[src/rtl/mult_pkg.sv]
// Shared types and elaboration helpers for the iterative shift-add multiplier.
package mult_pkg;

  // Controller states: operand capture, iteration, result hold.
  typedef enum logic [1:0] {
    IDLE = 2'd0,
    RUN  = 2'd1,
    DONE = 2'd2
  } state_t;

  // Number of RUN iterations needed to consume the whole multiplier.
  function automatic int calc_steps(input int width, input int radix_bits);
    return width / radix_bits;
  endfunction

  // Legal configurations: radix of 1, 2 or 4 bits that evenly divides a width of at least 2.
  function automatic bit radix_legal(input int width, input int radix_bits);
    return ((radix_bits == 1) || (radix_bits == 2) || (radix_bits == 4)) &&
           (width >= 2) && ((width % radix_bits) == 0);
  endfunction

endpackage

[src/rtl/mult_step.sv]
// Combinational radix step: adds multiplicand x (RADIX_BITS multiplier bits)
// onto the upper accumulator slice. The result is WIDTH+RADIX_BITS bits wide, so it never overflows.
module mult_step
  import mult_pkg::*;
#(
  parameter int WIDTH      = 8,
  parameter int RADIX_BITS = 1
) (
  input  logic [WIDTH-1:0]            i_acc_slice,
  input  logic [WIDTH-1:0]            i_mcand,
  input  logic [RADIX_BITS-1:0]       i_mbits,
  output logic [WIDTH+RADIX_BITS-1:0] o_sum
);

  localparam int SW = WIDTH + RADIX_BITS;

  logic [SW-1:0] w_pp [RADIX_BITS];

  // One shifted partial product per multiplier bit in this step.
  generate
    for (genvar gi = 0; gi < RADIX_BITS; gi++) begin : g_pp
      assign w_pp[gi] = i_mbits[gi] ? (SW'(i_mcand) << gi) : '0;
    end
  endgenerate

  // Sum the partial products onto the incoming accumulator slice.
  always_comb begin
    o_sum = SW'(i_acc_slice);
    for (int b = 0; b < RADIX_BITS; b++) begin
      o_sum = o_sum + w_pp[b];
    end
  end

endmodule

[src/rtl/seq_multiplier.sv]
// Iterative shift-add multiplier with valid/ready on both sides.
// It retires RADIX_BITS multiplier bits per cycle and holds the result until it is accepted.
// Optional feature macro: MULT_SIGNED_EN. It adds the signed_mode port, sign-magnitude
// handling and one extra RUN cycle to negate signed results.
module seq_multiplier
  import mult_pkg::*;
#(
  parameter int WIDTH      = 8,
  parameter int RADIX_BITS = 1
) (
  input  logic                 clk,
  input  logic                 rst_n,
  input  logic                 in_valid,
  output logic                 in_ready,
  input  logic [WIDTH-1:0]     multiplier,
  input  logic [WIDTH-1:0]     multiplicand,
`ifdef MULT_SIGNED_EN
  input  logic                 signed_mode,
`endif
  output logic                 out_valid,
  input  logic                 out_ready,
  output logic [2*WIDTH-1:0]   product,
  output logic                 busy
);

  localparam int N     = calc_steps(WIDTH, RADIX_BITS);
  localparam int CNT_W = (N > 1) ? $clog2(N) : 1;
  localparam int PW    = 2 * WIDTH;
  localparam int ACC_W = PW + RADIX_BITS;

  generate
    if (!radix_legal(WIDTH, RADIX_BITS)) begin : g_bad_cfg
      $error("seq_multiplier: RADIX_BITS must be 1, 2 or 4 and divide WIDTH (WIDTH >= 2)");
    end
  endgenerate

  state_t                  r_state;
  logic [WIDTH-1:0]        r_mplier;
  logic [WIDTH-1:0]        r_mcand;
  logic [PW-1:0]           r_acc;
  logic [PW-1:0]           r_product;
  logic [CNT_W-1:0]        r_cnt;

  logic [WIDTH+RADIX_BITS-1:0] w_sum;
  logic [ACC_W-1:0]            w_acc_wide;
  logic [PW-1:0]               w_acc_next;
  logic [WIDTH-1:0]            w_a_load;
  logic [WIDTH-1:0]            w_b_load;

  // The upper accumulator half absorbs this step's partial product. The whole accumulator then
  // shifts right, so the next step's bits land at the next weight.
  mult_step #(
    .WIDTH      (WIDTH),
    .RADIX_BITS (RADIX_BITS)
  ) u_step (
    .i_acc_slice (r_acc[PW-1:WIDTH]),
    .i_mcand     (r_mcand),
    .i_mbits     (r_mplier[RADIX_BITS-1:0]),
    .o_sum       (w_sum)
  );

  assign w_acc_wide = {w_sum, r_acc[WIDTH-1:0]};
  assign w_acc_next = PW'(w_acc_wide >> RADIX_BITS);

`ifdef MULT_SIGNED_EN
  logic r_sgn;
  logic r_neg;
  logic r_tail;
  logic w_a_neg;
  logic w_b_neg;

  // Signed operands are iterated as magnitudes. The sign is re-applied in one tail cycle.
  assign w_a_neg  = signed_mode & multiplier[WIDTH-1];
  assign w_b_neg  = signed_mode & multiplicand[WIDTH-1];
  assign w_a_load = w_a_neg ? (~multiplier + WIDTH'(1)) : multiplier;
  assign w_b_load = w_b_neg ? (~multiplicand + WIDTH'(1)) : multiplicand;
`else
  assign w_a_load = multiplier;
  assign w_b_load = multiplicand;
`endif

  // Controller and datapath registers. Asynchronous reset drops any operation in flight.
  always_ff @(posedge clk or negedge rst_n) begin
    if (!rst_n) begin
      r_state   <= IDLE;
      r_mplier  <= '0;
      r_mcand   <= '0;
      r_acc     <= '0;
      r_cnt     <= '0;
      r_product <= '0;
`ifdef MULT_SIGNED_EN
      r_sgn     <= 1'b0;
      r_neg     <= 1'b0;
      r_tail    <= 1'b0;
`endif
    end else begin
      case (r_state)
        IDLE: begin
          if (in_valid) begin
            r_mplier <= w_a_load;
            r_mcand  <= w_b_load;
            r_acc    <= '0;
            r_cnt    <= CNT_W'(N - 1);
            r_state  <= RUN;
`ifdef MULT_SIGNED_EN
            r_sgn    <= signed_mode;
            r_neg    <= w_a_neg ^ w_b_neg;
            r_tail   <= 1'b0;
`endif
          end
        end
        RUN: begin
`ifdef MULT_SIGNED_EN
          if (r_tail) begin
            r_product <= r_neg ? (~r_acc + PW'(1)) : r_acc;
            r_tail    <= 1'b0;
            r_state   <= DONE;
          end else
`endif
          begin
            r_acc    <= w_acc_next;
            r_mplier <= r_mplier >> RADIX_BITS;
            if (r_cnt == '0) begin
`ifdef MULT_SIGNED_EN
              if (r_sgn) begin
                r_tail <= 1'b1;
              end else begin
                r_product <= w_acc_next;
                r_state   <= DONE;
              end
`else
              r_product <= w_acc_next;
              r_state   <= DONE;
`endif
            end else begin
              r_cnt <= r_cnt - CNT_W'(1);
            end
          end
        end
        DONE: begin
          if (out_ready) begin
            r_state <= IDLE;
          end
        end
        default: r_state <= IDLE;
      endcase
    end
  end

  assign in_ready  = rst_n && (r_state == IDLE);
  assign out_valid = (r_state == DONE);
  assign busy      = (r_state != IDLE);
  assign product   = r_product;

endmodule

[config.mk]
export PLATFORM = asap7
export DESIGN_NAME = seq_multiplier
export DESIGN_NICKNAME = d
export VERILOG_FILES = /design/src/rtl/mult_pkg.sv /design/src/rtl/mult_step.sv /design/src/rtl/seq_multiplier.sv
export SDC_FILE = /design/constraint.sdc
export NUM_CORES = 1
export LEC_CHECK = 0
export ABC_CLOCK_PERIOD_IN_PS = 320
export BUFFER_PORTS_ARGS = -buffer_cell BUFx2_ASAP7_75t_R
export CORE_ASPECT_RATIO = 1.25
export CORE_MARGIN = 0.5
export CORE_UTILIZATION = 45
export CORNER = BC
export DETAILED_ROUTE_END_ITERATION = 8
export MAX_ROUTING_LAYER = M5
export PLACE_DENSITY = 0.75
export SYNTH_ARGS = -nofsm -noshare
export SYNTH_HDL_FRONTEND = slang
export SYNTH_SLANG_ARGS = --single-unit
[constraint.sdc]
# times in ps, capacitances in fF
create_clock -name clk -period 320 [get_ports clk]
set_clock_uncertainty 15 [all_clocks]
set_input_delay 48 -clock clk [delete_from_list [all_inputs] [get_ports clk]]
set_output_delay 48 -clock clk [all_outputs]
set_load 0.5 [all_outputs]
[asap7_excerpts/config.mk]
# Some lines of asap7/config.mk
# The design's config.mk overrides what is set with ?=.
export DONT_USE_CELLS          = *x1p*_ASAP7* *xp*_ASAP7*
export DONT_USE_CELLS          += SDF* ICG*
export MIN_ROUTING_LAYER       ?= M2
export MIN_CLK_ROUTING_LAYER   ?= M4
export MAX_ROUTING_LAYER       ?= M7
[asap7_excerpts/tech.lef]
# Some lines of asap7/lef/asap7_tech_1x_201209.lef
LAYER M1
  TYPE ROUTING ;
  DIRECTION VERTICAL ;
  PITCH 0.036 ;
  WIDTH 0.018 ;
END M1
LAYER M2
  TYPE ROUTING ;
  DIRECTION HORIZONTAL ;
  WIDTH 0.018 ;
  PITCH 0.045 0.036 ;
END M2
LAYER M3
  TYPE ROUTING ;
  DIRECTION VERTICAL ;
  PITCH 0.036 ;
  WIDTH 0.018 ;
END M3
LAYER M4
  TYPE ROUTING ;
  DIRECTION HORIZONTAL ;
  PITCH 0.048 ;
  WIDTH 0.024 ;
END M4
LAYER M5
  TYPE ROUTING ;
  DIRECTION VERTICAL ;
  PITCH 0.048 ;
  WIDTH 0.024 ;
END M5
LAYER M6
  TYPE ROUTING ;
  DIRECTION HORIZONTAL ;
  PITCH 0.064 ;
  WIDTH 0.032 ;
END M6
LAYER M7
  TYPE ROUTING ;
  DIRECTION VERTICAL ;
  PITCH 0.064 ;
  WIDTH 0.032 ;
  TYPE ROUTING ;
  DIRECTION VERTICAL ;
END M7
# Some lines of asap7/lef/asap7sc7p5t_28_R_1x_220121a.lef
SITE asap7sc7p5t
  CLASS CORE ;
  SIZE 0.054 BY 0.270 ;
END asap7sc7p5t
[asap7_excerpts/setRC.tcl]
# Some lines of asap7/setRC.tcl
# kohm/um and fF/um, for estimates until the routed wires are extracted.
set_layer_rc -layer M2 -resistance 4.62311E-02 -capacitance 1.84542E-01
set_layer_rc -layer M3 -resistance 3.63251E-02 -capacitance 1.53955E-01
set_layer_rc -layer M4 -resistance 2.03083E-02 -capacitance 1.89434E-01
set_layer_rc -layer M5 -resistance 1.93005E-02 -capacitance 1.71593E-01
set_layer_rc -layer M6 -resistance 1.18619E-02 -capacitance 1.76146E-01
set_layer_rc -layer M7 -resistance 1.25311E-02 -capacitance 1.47030E-01
set_wire_rc -signal -resistance 3.23151E-02 -capacitance 1.73323E-01
set_wire_rc -clock -resistance 5.13971E-02 -capacitance 1.44549E-01
[asap7_excerpts/cells.lib]
/* An excerpt, not the whole library; the values are those that the flow read. Cells: for some kinds
   of gate, the type with the most total area after synthesis of the first run. It also covers part
   of the worst setup path after layout of the first run. Some of that path's arcs have their delay
   table, in full. Where several tables fit an arc's edges, the slowest sets its delay; tables that
   set no delay on this path are left out. The other tables are samples, cut to their first index
   points. All files have the units and conditions of the first. Other cells, attributes and tables
   are omitted. */
/* asap7/lib/NLDM/asap7sc7p5t_AO_RVT_FF_nldm_211120.lib.gz */
library (asap7sc7p5t_AO_RVT_FF_nldm_211120) {
  delay_model : table_lookup;
  capacitive_load_unit (1,ff);
  leakage_power_unit : "1pW";
  time_unit : "1ps";
  voltage_unit : "1V";
  nom_temperature : 0;
  nom_voltage : 0.77;
  operating_conditions (PVT_0P77V_0C) {
    process : 1;
    temperature : 0;
    voltage : 0.77;
  }
  lu_table_template (delay_template_7x7_x1) {
    variable_1 : input_net_transition;
    variable_2 : total_output_net_capacitance;
  }
  cell (AO32x2_ASAP7_75t_R) {
    area : 0.13122;
    pin (Y) {
      direction : output;
      function : "(A1 * A2 * A3) + (B1 * B2)";
      timing () {
        related_pin : "A3";
        timing_sense : positive_unate;
        timing_type : combinational;
        when : "(A1 * A2 * !B1 * !B2)";
        cell_rise (delay_template_7x7_x1) {
          index_1 ("5, 10, 20, 40, 80, 160, 320");
          index_2 ("1.44, 2.88, 5.76, 11.52, 23.04, 46.08, 92.16");
          values ( \
            "21.0673, 23.9429, 28.736, 37.0907, 52.6602, 83.1325, 143.835", \
            "21.8023, 24.6861, 29.4702, 37.8211, 53.4022, 83.8771, 144.582", \
            "23.128, 26.0071, 30.7904, 39.133, 54.7034, 85.1796, 145.884", \
            "25.2243, 28.1367, 32.9186, 41.3032, 56.8873, 87.3667, 148.066", \
            "28.528, 31.5305, 36.444, 44.884, 60.57, 91.1055, 151.828", \
            "32.7503, 35.8882, 40.9344, 49.5527, 65.2804, 95.9359, 156.623", \
            "37.1545, 40.6041, 46.0113, 54.8575, 70.773, 101.368, 162.143" \
          );
        }
      }
    }
    pin (A1) {
      direction : input;
      capacitance : 0.561922;
      rise_capacitance : 0.557314;
      fall_capacitance : 0.561922;
    }
    pin (A2) {
      direction : input;
      capacitance : 0.469544;
      rise_capacitance : 0.469544;
      fall_capacitance : 0.466521;
    }
    pin (A3) {
      direction : input;
      capacitance : 0.517215;
      rise_capacitance : 0.517215;
      fall_capacitance : 0.513595;
    }
    pin (B1) {
      direction : input;
      capacitance : 0.487359;
      rise_capacitance : 0.487359;
      fall_capacitance : 0.487201;
    }
    pin (B2) {
      direction : input;
      capacitance : 0.443631;
      rise_capacitance : 0.443631;
      fall_capacitance : 0.438858;
    }
  }
  cell (AOI21x1_ASAP7_75t_R) {
    area : 0.11664;
    leakage_power () {
      value : 80.7926;
    }
    pin (Y) {
      direction : output;
      function : "(!A1 * !B) + (!A2 * !B)";
    }
    pin (A1) {
      direction : input;
      capacitance : 1.23979;
      rise_capacitance : 1.22328;
      fall_capacitance : 1.23979;
    }
    pin (A2) {
      direction : input;
      capacitance : 1.08977;
      rise_capacitance : 1.08884;
      fall_capacitance : 1.08977;
    }
    pin (B) {
      direction : input;
      capacitance : 1.24162;
      rise_capacitance : 1.24162;
      fall_capacitance : 1.23913;
    }
  }
}
/* asap7/lib/NLDM/asap7sc7p5t_OA_RVT_FF_nldm_211120.lib.gz */
library (asap7sc7p5t_OA_RVT_FF_nldm_211120) {
  cell (OAI22x1_ASAP7_75t_R) {
    area : 0.1458;
    leakage_power () {
      value : 120.078;
    }
    pin (Y) {
      direction : output;
      function : "(!A1 * !A2) + (!B1 * !B2)";
    }
    pin (A1) {
      direction : input;
      capacitance : 1.19764;
      rise_capacitance : 1.18129;
      fall_capacitance : 1.19764;
    }
    pin (A2) {
      direction : input;
      capacitance : 1.33519;
      rise_capacitance : 1.33519;
      fall_capacitance : 1.33423;
    }
    pin (B1) {
      direction : input;
      capacitance : 1.10439;
      rise_capacitance : 1.10301;
      fall_capacitance : 1.10439;
    }
    pin (B2) {
      direction : input;
      capacitance : 1.24926;
      rise_capacitance : 1.24926;
      fall_capacitance : 1.23281;
    }
  }
}
/* asap7/lib/NLDM/asap7sc7p5t_SIMPLE_RVT_FF_nldm_211120.lib.gz */
library (asap7sc7p5t_SIMPLE_RVT_FF_nldm_250407) {
  lu_table_template (delay_template_7x7) {
    variable_1 : input_net_transition;
    variable_2 : total_output_net_capacitance;
  }
  cell (AND5x1_ASAP7_75t_R) {
    area : 0.11664;
    pin (Y) {
      direction : output;
      function : "(A * B * C * D * E)";
      timing () {
        related_pin : "C";
        timing_sense : positive_unate;
        timing_type : combinational;
        cell_fall (delay_template_7x7) {
          index_1 ("5, 10, 20, 40, 80, 160, 320");
          index_2 ("5.76, 11.52, 23.04, 46.08, 92.16, 184.32, 368.64");
          values ( \
            "27.3273, 40.7159, 67.3854, 120.597, 227.008, 439.817, 865.382", \
            "29.0431, 42.4394, 69.1151, 122.329, 228.743, 441.551, 867.073", \
            "32.3485, 45.7583, 72.4245, 125.652, 232.056, 444.865, 870.394", \
            "37.6643, 51.0844, 77.7574, 130.974, 237.374, 450.101, 875.542", \
            "45.0276, 58.4997, 85.1829, 138.417, 244.877, 457.627, 883.188", \
            "55.3989, 68.892, 95.5764, 148.867, 255.27, 468.107, 893.619", \
            "70.1434, 83.7582, 110.44, 163.686, 270.134, 482.81, 908.254" \
          );
        }
      }
    }
    pin (A) {
      direction : input;
      capacitance : 0.565781;
      rise_capacitance : 0.563914;
      fall_capacitance : 0.565781;
    }
    pin (B) {
      direction : input;
      capacitance : 0.521039;
      rise_capacitance : 0.521039;
      fall_capacitance : 0.510908;
    }
    pin (C) {
      direction : input;
      capacitance : 0.519626;
      rise_capacitance : 0.519626;
      fall_capacitance : 0.508592;
    }
    pin (D) {
      direction : input;
      capacitance : 0.519304;
      rise_capacitance : 0.519304;
      fall_capacitance : 0.507665;
    }
    pin (E) {
      direction : input;
      capacitance : 0.560405;
      rise_capacitance : 0.560405;
      fall_capacitance : 0.547897;
    }
  }
  cell (NAND2x1_ASAP7_75t_R) {
    area : 0.08748;
    cell_leakage_power : 73.0228;
    leakage_power () {
      value : 73.0228;
    }
    pin (Y) {
      direction : output;
      function : "(!A) + (!B)";
    }
    pin (A) {
      direction : input;
      capacitance : 1.07898;
      rise_capacitance : 1.07898;
      fall_capacitance : 1.04531;
    }
    pin (B) {
      direction : input;
      capacitance : 1.08055;
      rise_capacitance : 1.07894;
      fall_capacitance : 1.08055;
    }
  }
  cell (OR3x1_ASAP7_75t_R) {
    area : 0.08748;
    pin (Y) {
      direction : output;
      function : "(A) + (B) + (C)";
      timing () {
        related_pin : "B";
        timing_sense : positive_unate;
        timing_type : combinational;
        cell_fall (delay_template_7x7) {
          index_1 ("5, 10, 20, 40, 80, 160, 320");
          index_2 ("0.72, 1.44, 2.88, 5.76, 11.52, 23.04, 46.08");
          values ( \
            "19.2169, 21.7814, 26.0397, 33.4254, 47.1044, 73.8192, 127.044", \
            "20.2748, 22.8326, 27.0857, 34.4821, 48.1633, 74.8882, 128.115", \
            "22.4748, 25.0305, 29.2927, 36.6892, 50.3726, 77.0935, 130.352", \
            "25.9875, 28.6273, 33.0291, 40.5594, 54.3197, 81.0686, 134.302", \
            "31.447, 34.216, 38.7115, 46.3394, 60.2711, 87.1582, 140.417", \
            "40.3625, 43.3191, 47.9924, 55.8124, 69.782, 96.7108, 150.181", \
            "54.7927, 58.0733, 63.2417, 71.4313, 85.6963, 112.686, 165.906" \
          );
        }
      }
    }
    pin (A) {
      direction : input;
      capacitance : 0.653695;
      rise_capacitance : 0.653695;
      fall_capacitance : 0.652467;
    }
    pin (B) {
      direction : input;
      capacitance : 0.613187;
      rise_capacitance : 0.60146;
      fall_capacitance : 0.613187;
    }
    pin (C) {
      direction : input;
      capacitance : 0.646268;
      rise_capacitance : 0.633163;
      fall_capacitance : 0.646268;
    }
  }
  cell (XNOR2x2_ASAP7_75t_R) {
    area : 0.16038;
    cell_leakage_power : 154.365;
    leakage_power () {
      value : 154.365;
    }
    pin (Y) {
      direction : output;
      function : "(A * B) + (!A * !B)";
    }
    pin (A) {
      direction : input;
      capacitance : 1.08224;
      rise_capacitance : 1.07583;
      fall_capacitance : 1.08224;
    }
    pin (B) {
      direction : input;
      capacitance : 1.01434;
      rise_capacitance : 1.01434;
      fall_capacitance : 0.918217;
    }
  }
}
/* asap7/lib/NLDM/asap7sc7p5t_SEQ_RVT_FF_nldm_220123.lib */
library (asap7sc7p5t_SEQ_RVT_FF_nldm_220123) {
  power_lut_template (passive_power_template_7x1) {
    variable_1 : input_transition_time;
  }
  cell (DFFASRHQNx1_ASAP7_75t_R) {
    area : 0.37908;
    leakage_power () {
      value : 190.671;
    }
    pin (QN) {
      direction : output;
      function : "IQN";
    }
    pin (CLK) {
      direction : input;
      capacitance : 0.503152;
      rise_capacitance : 0.503152;
      fall_capacitance : 0.502958;
      internal_power () {
        when : "(!D * !RESETN * !SETN * !QN)";
        rise_power (passive_power_template_7x1) {
          index_1 ("5, 10");
          values ( \
            "0.3345, 0.32966" \
          );
        }
      }
    }
    pin (D) {
      direction : input;
      capacitance : 0.623429;
      rise_capacitance : 0.623429;
      fall_capacitance : 0.620511;
    }
    pin (RESETN) {
      direction : input;
      capacitance : 0.802909;
      rise_capacitance : 0.802909;
      fall_capacitance : 0.800303;
    }
    pin (SETN) {
      direction : input;
      capacitance : 1.16446;
      rise_capacitance : 1.16211;
      fall_capacitance : 1.16446;
    }
    ff (IQN,IQNN) {
      clear : "!SETN";
      clocked_on : "CLK";
      next_state : "!D";
      preset : "!RESETN";
    }
  }
}
* The excerpt's cells in the synthesized netlist of the first run
Instances and area:
- DFFASRHQNx1 | number 52, area of all instances 19.712 µm²
- NAND2x1 | number 22, area of all instances 1.925 µm²
- OAI22x1 | number 13, area of all instances 1.895 µm²
- AOI21x1 | number 15, area of all instances 1.750 µm²
- XNOR2x2 | number 10, area of all instances 1.604 µm²
- OR3x1 | number 9, area of all instances 0.787 µm²
- AO32x2 | number 1, area of all instances 0.131 µm²
- AND5x1 | number 1, area of all instances 0.117 µm²
- types not in the excerpt (30) | number 167, area of all instances 15.396 µm²
- all cells | number 290, area of all instances 43.317 µm²

* Cell delays on the worst setup path of the routed design of the first run
With extracted wires. A load is pins plus wire; the timer also models wire resistance, so a delay can differ from the table's value at that load.
Launch: path kind register -> register, launch clock arrival 44.1 ps
Arc by arc:
- DFFASRHQNx1 | pins CLK -> QN, edge in and out rise -> fall, wire delay to the input 0.0 ps, input transition 23.3 ps, fanout 4, load 3.96 fF, arc delay 55.2 ps
- OR3x1 | pins B -> Y, edge in and out fall -> fall, wire delay to the input 0.2 ps, input transition 33.5 ps, fanout 3, load 3.15 fF, arc delay 32.4 ps
- FAx1 | pins CI -> CON, edge in and out fall -> rise, wire delay to the input 0.3 ps, input transition 21.4 ps, fanout 2, load 1.91 fF, arc delay 24.8 ps
- INVx1 | pins A -> Y, edge in and out rise -> fall, wire delay to the input 0.2 ps, input transition 39.9 ps, fanout 4, load 3.81 fF, arc delay 21.3 ps
- OR4x1 | pins D -> Y, edge in and out fall -> fall, wire delay to the input 0.3 ps, input transition 28.2 ps, fanout 1, load 0.64 fF, arc delay 28.4 ps
- AND5x1 | pins C -> Y, edge in and out fall -> fall, wire delay to the input 0.0 ps, input transition 10.1 ps, fanout 2, load 1.99 fF, arc delay 20.3 ps
- AO21x2 | pins B -> Y, edge in and out fall -> fall, wire delay to the input 0.2 ps, input transition 13.1 ps, fanout 4, load 3.46 fF, arc delay 23.2 ps
- NAND3x1 | pins B -> Y, edge in and out fall -> rise, wire delay to the input 0.2 ps, input transition 13.4 ps, fanout 2, load 2.16 fF, arc delay 16.0 ps
- AO32x2 | pins A3 -> Y, edge in and out rise -> rise, wire delay to the input 0.2 ps, input transition 23.1 ps, fanout 1, load 0.75 fF, arc delay 22.1 ps
At the end point: data arrival time 289.3 ps, required time 336.7 ps, path slack 47.5 ps

==> impl_metrics.py, run 1 <==
metrics = {
    "run_status": {
        "status": "completed",
    },
    "flow_run": {
        "maxCapViolCount": 0,
    },
    "critical_path": {
        "startpoint_type": "register",
        "critPathTopFamily": "simple AND/OR/NAND/NOR gates",
        "cp-end-kind": "register",
        "required_ps": 337,
        "crit_path_cell_trace": "OR3x1 > FAx1 > INVx1 > OR4x1 > AND5x1 > AO21x2 > NAND3x1 > AO32x2",
        "crit_slowest_cell": "DFFASRHQNx1",
        "worstPathMaxFanout": 4,
        "crit_path_max_incr_delay_ps": 55,
        "crit_type": "reg2reg",
        "path_buf_inv": 1,
        "worstPathArrival_ps": 289,
    },
    "sta": {
        "period_share": 0.852,
        "hold_viol": 0,
        "min_period_ps": 273,
        "setup_viol": 0,
        "slew_headroom": 0.579,
        "max_freq_mhz": 3670,
        "setup_tns_ps": 0,
        "worst_slew_pin_slew_ps": 135,
        "final_max_slew_viol_count": 0,
        "rsz0062_at_grt": "false",
    },
    "placed_design": {
        "dp_hpwl_um": 504,
        "numPortBuffers": 38,
        "placedCellCount": 441,
        "gp_congestion": 0.550,
    },
    "route": {
        "finalWirelength_um": 701,
        "vias": 2813,
        "detail-route-antenna-nets": 0,
        "first_pass_iters": 3,
        "wl_per_cell_um": 1.54,
        "viasPerCell": 6.18,
        "drc": 0,
        "drt_iter0_markers": 96,
    },
    "global_route": {
        "grt_pass1_wl_um": 1190,
        "track_usage": 0.102,
        "grt_pass1_vias": 2589,
        "grt_max_degree": 53,
        "overflow": 0,
    },
    "layout": {
        "filler_cell_count": 513,
        "fin_nets": 395,
        "post_route_cells_drive_above_1_share": 0.309,
        "finalNonFillerCells": 455,
        "syn_to_final_growth_pct": 17.0,
        "n_antenna_cell": 0,
    },
    "die": {
        "core_um2": 93.9,
        "initial_core_util": 0.461,
        "die-area_um2": 117,
        "die_w_um": 9.78,
        "rows": 40,
        "die_y_um": 12.0,
        "io_pins": 39,
    },
    "pwr": {
        "leakage_nw": 23.4,
        "comb_power_share": 0.508,
        "internal-power_uw": 829,
        "irDropWorstVdd_uv": 6400,
        "power.switching_uw": 570,
        "p_clk_frac": 0.107,
        "pwr-share-seq": 0.385,
        "swShare": 0.408,
        "p_per_area_nw_per_um2": 27600,
    },
    "cts": {
        "numCtsBuffers": 5,
        "root_buffer": "BUFx4",
        "clk_pin_slew_ps": 23,
        "cts_buffer_depth": 2,
        "clock_sinks": 52,
        "cts-hold-fix-buffers": 6,
        "htreeDepth": 2,
        "cts_setup_buffers": 0,
        "clk_latency_ps": 45,
        "cts.repair.resized": 0,
        "cts_tree": "built",
    },
    "synth": {
        "yosysWarningCount": 1,
        "synth_area_per_cell_um2": 0.149,
        "netlist_area_um2": 43.3,
        "synth_seq_area_share": 0.455,
        "synthCells": 290,
        "ys_types": 38,
        "ys_ff_latch": 52,
    },
    "min_path": {
        "hp-class": "in2reg",
    },
}
==> power by group through the flow <==
stage | Sequential (mW) | Clock [mW] | Combinational (mW)
2_1_floorplan | 0.490 | 0 | 0.697
3_5_place_dp | 0.547 | 0 | 0.710
5_1_grt | 0.549 | 0.159 | 0.745
6_report | 0.539 | 0.149 | 0.711
3_3_place_gp | 0.544 | 0 | 0.703
4_1_cts | 0.540 | 0.152 | 0.713
==> tightest hold or removal path, stage by stage <==
cell and delay [ps]:
BUFx2 10, INVx1 4, AO21x1 14
==> final cells by class <==
class                      instances  area (um2)  area share
clock buffer                       6       0.744      0.0147
clock inverter                     2       0.408     0.00806
inverter                          34        1.49      0.0293
multi-input combinational        181        20.1       0.397
sequential                        52        19.7       0.389
tap                               80        2.33      0.0460
tie                               52        2.27      0.0449
timing repair buffer              48        3.62      0.0713
==> flip-flops by register name, indices dropped and copies added, names as in the netlist <==
| name | count |
|---|---|
| r_state | 2 |
| r_mcand | 8 |
| r_acc | 15 |
| r_mplier | 8 |
| r_cnt | 3 |
| product | 16 |
==> cells in the mapped netlist, drive strengths merged <==
cell type / instances / share of area
AND2: 6 / 0.012
AND3: 7 / 0.014
AND4: 1 / 0.0024
AND5: 1 / 0.0027
AO21: 20 / 0.041
AO211: 2 / 0.011
AO22: 1 / 0.0030
AO221: 2 / 0.0071
AO31: 2 / 0.011
AO32: 3 / 0.0084
AOI21: 15 / 0.040
BUF: 22 / 0.045
DFFASRHQN: 52 / 0.46
FA: 1 / 0.0047
INV: 34 / 0.034
MAJ: 4 / 0.012
NAND2: 22 / 0.044
NAND3: 1 / 0.0037
NOR2: 16 / 0.032
OA21: 13 / 0.031
OA211: 8 / 0.022
OA22: 1 / 0.0034
OAI21: 5 / 0.013
OAI22: 13 / 0.044
OR2: 9 / 0.018
OR3: 9 / 0.018
OR4: 4 / 0.0094
OR5: 1 / 0.0027
TIEHI: 1 / 0.0010
XNOR2: 13 / 0.049
XOR2: 1 / 0.0037
==> worst paths after layout <==
path | from | end | slack (ps) | cells after the start
max in group asynchronous | rst_n | r_mcand[1] | 239 | 2
setup / recovery | r_mcand[0] | r_acc[13] | 47 | 8
hold / removal | out_ready | r_state[1] | 2 | 3
setup reg to reg | r_mcand[0] | r_acc[13] | 47 | 8
hold reg to reg | r_mplier[1] | r_mplier[1] | 24 | 1
min in group asynchronous | rst_n | r_mcand[7] | 15 | 2
==> metrics by stage <==
step	util	power, mW	cell area [um2]	setup slack [ps]	hold WS [ps]
floorplan	-	1.19	45.5	15.4	16.1
global placement	0.523	1.25	49.1	58.3	23.6
detailed placement	0.523	1.26	49.1	54.0	24.0
CTS	0.540	1.40	50.7	49.2	1.44
global route	0.540	1.45	50.7	43.7	0.865
finish	0.540	1.40	50.7	47.5	1.87
==> layer usage <==
metal  track usage  up-vias  wire [um]
M7               -        -          0
M6               -        0          0
M5          0.0199        0         15
M4          0.0220       20         46
M3           0.165      124        367
M2           0.175     1588        272
M1               -     1081          -
==> placed cells by master (no fill, tap or decap), types with 2 or more instances in the layout <==
cell / count
AND2x2: 6
OAI22x1: 13
AO31x2: 2
DFFASRHQNx1: 52
XNOR2x1: 3
MAJx2: 4
AND3x1: 7
AO32x1: 2
AO21x1: 18
NAND2x1: 22
INVx1: 34
BUFx3: 3
OA21x2: 13
AO211x2: 2
AO21x2: 2
AOI21x1: 15
OAI21x1: 5
XNOR2x2: 10
NOR2x1: 16
BUFx4: 5
OA211x2: 8
OR2x2: 9
OR3x1: 9
BUFx2: 44
OR4x1: 4
TIEHIx1: 52
==> cells by family (layout without fill, tap and decap cells) <==
kind of cell	count (synthesis)	in the layout	share of synthesized area
xor+xnor	14	14	0.0528
other cells	1	52	0.00101
flops	52	52	0.455
compound gates	85	85	0.234
simple gates	77	77	0.160
buf+inv	56	90	0.0798
fa+ha+maj	5	5	0.0168
Power figures use the tool's default switching activity.
==> run 2, diff against run 1 <==
--- a/config.mk
+++ b/config.mk
@@ -7,10 +7,10 @@
 export LEC_CHECK = 0
 export ABC_CLOCK_PERIOD_IN_PS = 320
 export BUFFER_PORTS_ARGS = -buffer_cell BUFx2_ASAP7_75t_R
-export CORE_ASPECT_RATIO = 1.25
 export CORE_MARGIN = 0.5
 export CORE_UTILIZATION = 45
 export CORNER = BC
+export CTS_BUF_LIST = BUFx4_ASAP7_75t_R BUFx8_ASAP7_75t_R
 export DETAILED_ROUTE_END_ITERATION = 8
 export MAX_ROUTING_LAYER = M5
 export PLACE_DENSITY = 0.75
==> impl_metrics.py, run 2 (same netlist as run 1, synthesis figures left out) <==
metrics = {
    "sta": {
        "max_freq_mhz": 3670,
        "setup_viol": 0,
        "hold_slack_ps": 2.18,
        "hold_viol": 0,
        "worst_slew_pin_slew_ps": 120,
        "final_max_slew_viol_count": 0,
        "period_share": 0.850,
        "rsz0062_at_grt": "false",
        "setup_tns_ps": 0,
        "setup_slack_ps": 47.8,
        "min_period_ps": 272,
        "slew_headroom": 0.625,
    },
    "min_path": {
        "hp-class": "in2reg",
    },
    "die": {
        "die_y_um": 10.8,
        "core_um2": 94.5,
        "die-area_um2": 117,
        "rows": 36,
        "io_pins": 39,
        "die_w_um": 10.8,
        "initial_core_util": 0.458,
    },
    "placed_design": {
        "placedCellCount": 433,
        "post-place-ws_ps": 53.4,
        "numPortBuffers": 38,
        "dp_hpwl_um": 513,
        "placed_cell_area_um2": 48.8,
        "gp_congestion": 0.563,
    },
    "layout": {
        "design_area_um2": 50.2,
        "final_cell_mix": "DFFASRHQNx1, TIEHIx1, BUFx2, INVx1, NAND2x1",
        "syn_to_final_growth_pct": 15.9,
        "finalNonFillerCells": 447,
        "fin_nets": 395,
        "post_route_cells_drive_above_1_share": 0.309,
        "n_antenna_cell": 0,
        "finalCoreUtilization": 0.531,
        "largest_reg_flops": 16,
    },
    "route": {
        "drc": 0,
        "viasPerCell": 6.36,
        "vias": 2843,
        "finalWirelength_um": 714,
        "wl_per_cell_um": 1.60,
        "first_pass_iters": 4,
        "detail-route-antenna-nets": 0,
        "drt_iter0_markers": 96,
    },
    "cts": {
        "cts.repair.resized": 0,
        "clk_pin_slew_ps": 23,
        "clk_latency_ps": 45,
        "numCtsBuffers": 5,
        "htreeDepth": 2,
        "cts_tree": "built",
        "clock_sinks": 52,
        "root_buffer": "BUFx4",
        "cts_buffer_depth": 2,
    },
    "pwr": {
        "power_mw": 1.38,
        "leakage_nw": 23.1,
        "p_per_area_nw_per_um2": 27500,
        "irDropWorstVdd_uv": 7500,
    },
    "critical_path": {
        "crit_type": "reg2reg",
        "cp-end-kind": "register",
        "worstPathArrival_ps": 289,
        "required_ps": 336,
        "rrSetupSlack_ps": 48,
        "startpoint_type": "register",
        "worstPathMaxFanout": 4,
    },
    "global_route": {
        "track_usage": 0.104,
        "grt_max_degree": 53,
        "overflow": 0,
        "grt_pass1_wl_um": 1190,
        "grt_pass1_vias": 2679,
    },
    "run_status": {
        "status": "completed",
    },
    "flow_run": {
        "maxCapViolCount": 0,
    },
}
==> run 2: cell count changes in the layout (fill, tap and decap cells not counted) <==
cell	change
INVx2	+1
BUFx6f	-1
BUFx12	-1
BUFx3	+1
==> run 2: layout make-up <==
cell class | instances | area, um2
multi-input combinational | 181 | 20.1
clock inverter | 3 | 0.467
clock buffer | 5 | 0.510
sequential | 52 | 19.7
timing repair buffer | 48 | 3.56
tap | 72 | 2.10
fill | 499 | 44.3
inverter | 34 | 1.49
tie | 52 | 2.27
==> run 2: per-layer routing <==
| layer | wire (um) | share of wire | vias up | track usage |
|---|---|---|---|---|
| M6 | 0 | 0 | 0 | - |
| M7 | 0 | 0 | - | - |
| M3 | 357 | 0.50 | 123 | 0.158 |
| M5 | 13 | 0.018 | 0 | 0.0203 |
| M2 | 296 | 0.41 | 1623 | 0.199 |
| M4 | 46 | 0.064 | 17 | 0.0157 |
| M1 | - | - | 1080 | - |
==> run 2: critical path: stages (launching register included) <==
cell and delay [ps]:
DFFASRHQNx1 55, OR3x1 32, FAx1 24, INVx1 20
OR4x1 28, AND5x1 20, AO21x2 23, NAND3x1 16
AO32x2 22
==> run 2: worst paths after layout <==
check / start / endpoint / cells past startpoint
max: r_mcand[0] / r_acc[13] / 8
min: out_ready / r_state[1] / 3
max reg2reg: r_mcand[0] / r_acc[13] / 8
min reg2reg: r_mplier[2] / r_mplier[2] / 1
max in group asynchronous: rst_n / r_mcand[4] / 2
min in group asynchronous: rst_n / product[4] / 2
==> run 2: power by group <==
group | switching, mW | internal, mW
sequential | 0.141 | 0.400
combinational | 0.345 | 0.364
clock | 0.0859 | 0.0441
total | 0.572 | 0.808
==> run 2: what timing repair did <==
item / CTS / global route
setup buffers: 0 / 0
setup endpoints to repair: 0 / 0
hold buffers: 6 / 0
hold endpoints to repair: 6 / 0
==> run 3, diff against run 2 <==
--- a/config.mk
+++ b/config.mk
@@ -14,6 +14,7 @@
 export DETAILED_ROUTE_END_ITERATION = 8
 export MAX_ROUTING_LAYER = M5
 export PLACE_DENSITY = 0.75
+export REMOVE_ABC_BUFFERS = 1
 export SYNTH_ARGS = -nofsm -noshare
 export SYNTH_HDL_FRONTEND = slang
 export SYNTH_SLANG_ARGS = --single-unit
==> impl_metrics.py, run 3 (same netlist as run 1, synthesis figures left out) <==
metrics = {
    "sta": {
        "hold_slack_ps": 2.57,
        "slew_headroom": 0.609,
        "max_freq_mhz": 3660,
        "setup_slack_ps": 46.6,
        "setup_tns_ps": 0,
        "hold_viol": 0,
        "period_share": 0.854,
        "min_period_ps": 273,
        "rsz0062_at_grt": "false",
        "final_max_slew_viol_count": 0,
        "setup_viol": 0,
        "worst_slew_pin_slew_ps": 125,
    },
    "cts": {
        "numCtsBuffers": 5,
        "cts_setup_buffers": 0,
        "htreeDepth": 2,
        "root_buffer": "BUFx4",
        "cts_tree": "built",
        "clk_pin_slew_ps": 22,
        "cts.repair.resized": 0,
        "clock_sinks": 52,
        "clk_latency_ps": 44,
        "cts_buffer_depth": 2,
    },
    "placed_design": {
        "placed_cell_area_um2": 48.9,
        "gp_congestion": 0.550,
        "numPortBuffers": 38,
        "dp_hpwl_um": 503,
        "post-place-ws_ps": 51.9,
        "placedCellCount": 433,
    },
    "pwr": {
        "p_clk_frac": 0.091,
        "power.switching_uw": 564,
        "pwr-share-seq": 0.391,
        "internal-power_uw": 814,
        "power_mw": 1.38,
        "irDropWorstVdd_uv": 6410,
        "swShare": 0.409,
        "p_per_area_nw_per_um2": 27500,
        "comb_power_share": 0.517,
        "leakage_nw": 23.2,
    },
    "layout": {
        "multi_input_area_um2": 20.1,
        "finalNonFillerCells": 447,
        "fin_nets": 395,
        "syn_to_final_growth_pct": 15.5,
        "filler_cell_count": 504,
        "n_antenna_cell": 0,
        "post_route_cells_drive_above_1_share": 0.309,
        "largest_reg_flops": 16,
        "final-seq-area_um2": 19.7,
        "design_area_um2": 50.0,
        "final_cell_mix": "DFFASRHQNx1, TIEHIx1, BUFx2, INVx1, NAND2x1",
        "finalCoreUtilization": 0.530,
    },
    "critical_path": {
        "cp-end-kind": "register",
        "r2r_end": "r_acc[13]",
        "required_ps": 335,
        "rrSetupSlack_ps": 47,
        "reg2reg_from": "r_mcand[0]",
        "worstPathMaxFanout": 4,
        "startpoint_type": "register",
        "worstPathArrival_ps": 289,
        "reg2regPathDepth": 8,
        "crit_type": "reg2reg",
    },
    "route": {
        "finalWirelength_um": 702,
        "drc": 0,
        "detail-route-antenna-nets": 0,
        "first_pass_iters": 2,
        "vias": 2808,
        "wl_per_cell_um": 1.57,
        "drt_iter0_markers": 57,
        "viasPerCell": 6.28,
    },
    "global_route": {
        "overflow": 0,
        "track_usage": 0.103,
        "grt_pass1_wl_um": 1180,
        "grt_pass1_vias": 2560,
        "grt_max_degree": 53,
    },
    "run_status": {
        "status": "completed",
    },
    "min_path": {
        "hp-start": "out_ready",
        "hold_end": "r_state[1]",
        "hp-class": "in2reg",
        "hold_path_depth": 3,
    },
    "die": {
        "die_y_um": 10.8,
        "die_w_um": 10.8,
        "die-area_um2": 117,
        "io_pins": 39,
        "core_um2": 94.5,
        "rows": 36,
        "initial_core_util": 0.458,
    },
    "flow_run": {
        "maxCapViolCount": 0,
    },
}
run 3: changes by cell type in the layout (fill, tap and decap cells not counted):
cell and change:
INVx4 -1, CKINVDCx5p33 -1, BUFx3 -1, BUFx4 +1
BUFx6f +1, INVx3 +1
run 3: worst max path at each step:
stage                      endpoint  slack (ps)   startpoint
after floorplan           r_acc[13]          -1  r_mplier[0]
after global placement    r_acc[13]          59   r_mcand[0]
after detailed placement  r_acc[13]          52   r_mcand[0]
after CTS                 r_acc[13]          48   r_mcand[0]
after global routing      r_acc[13]          40   r_mcand[0]
final                     r_acc[13]          47   r_mcand[0]
run 3: routing by layer:
metal	GRT usage	wire length, um	share of wire	vias up
M2	0.209	297	0.42	1583
M7	-	0	0	-
M1	-	-	-	1080
M3	0.148	334	0.48	126
M4	0.0171	55	0.078	19
M6	-	0	0	0
M5	0.0163	14	0.020	0
run 3: what timing repair did:
item	CTS	global route
hold buffers	4	2
setup endpoints to repair	0	0
endpoints found under the hold margin	4	2
run 3: power groups by stage:
| stage | Combinational (mW) | Clock (mW) | Sequential [mW] |
|---|---|---|---|
| 2_1_floorplan | 0.586 | 0 | 0.551 |
| 3_3_place_gp | 0.705 | 0 | 0.544 |
| 3_5_place_dp | 0.712 | 0 | 0.547 |
| 4_1_cts | 0.715 | 0.126 | 0.539 |
| 5_1_grt | 0.747 | 0.132 | 0.549 |
| 6_report | 0.713 | 0.126 | 0.539 |
run 3: worst max-delay path, cell delays in order, from the launching register on:
cell and delay [ps]:
DFFASRHQNx1 56, OR3x1 32, FAx1 25, INVx1 21
OR4x1 29, AND5x1 20, AO21x2 23, NAND3x1 15
AO32x2 22
run 3: cell type report:
type	instances	share of cell area
repair buffers	48	0.0723
multi-input cells	181	0.402
well taps	72	0.0420
flip-flops and latches	52	0.394
tie cells	52	0.0455
clock buffers	6	0.0122
inverters	34	0.0297
clock inverters	2	0.00262
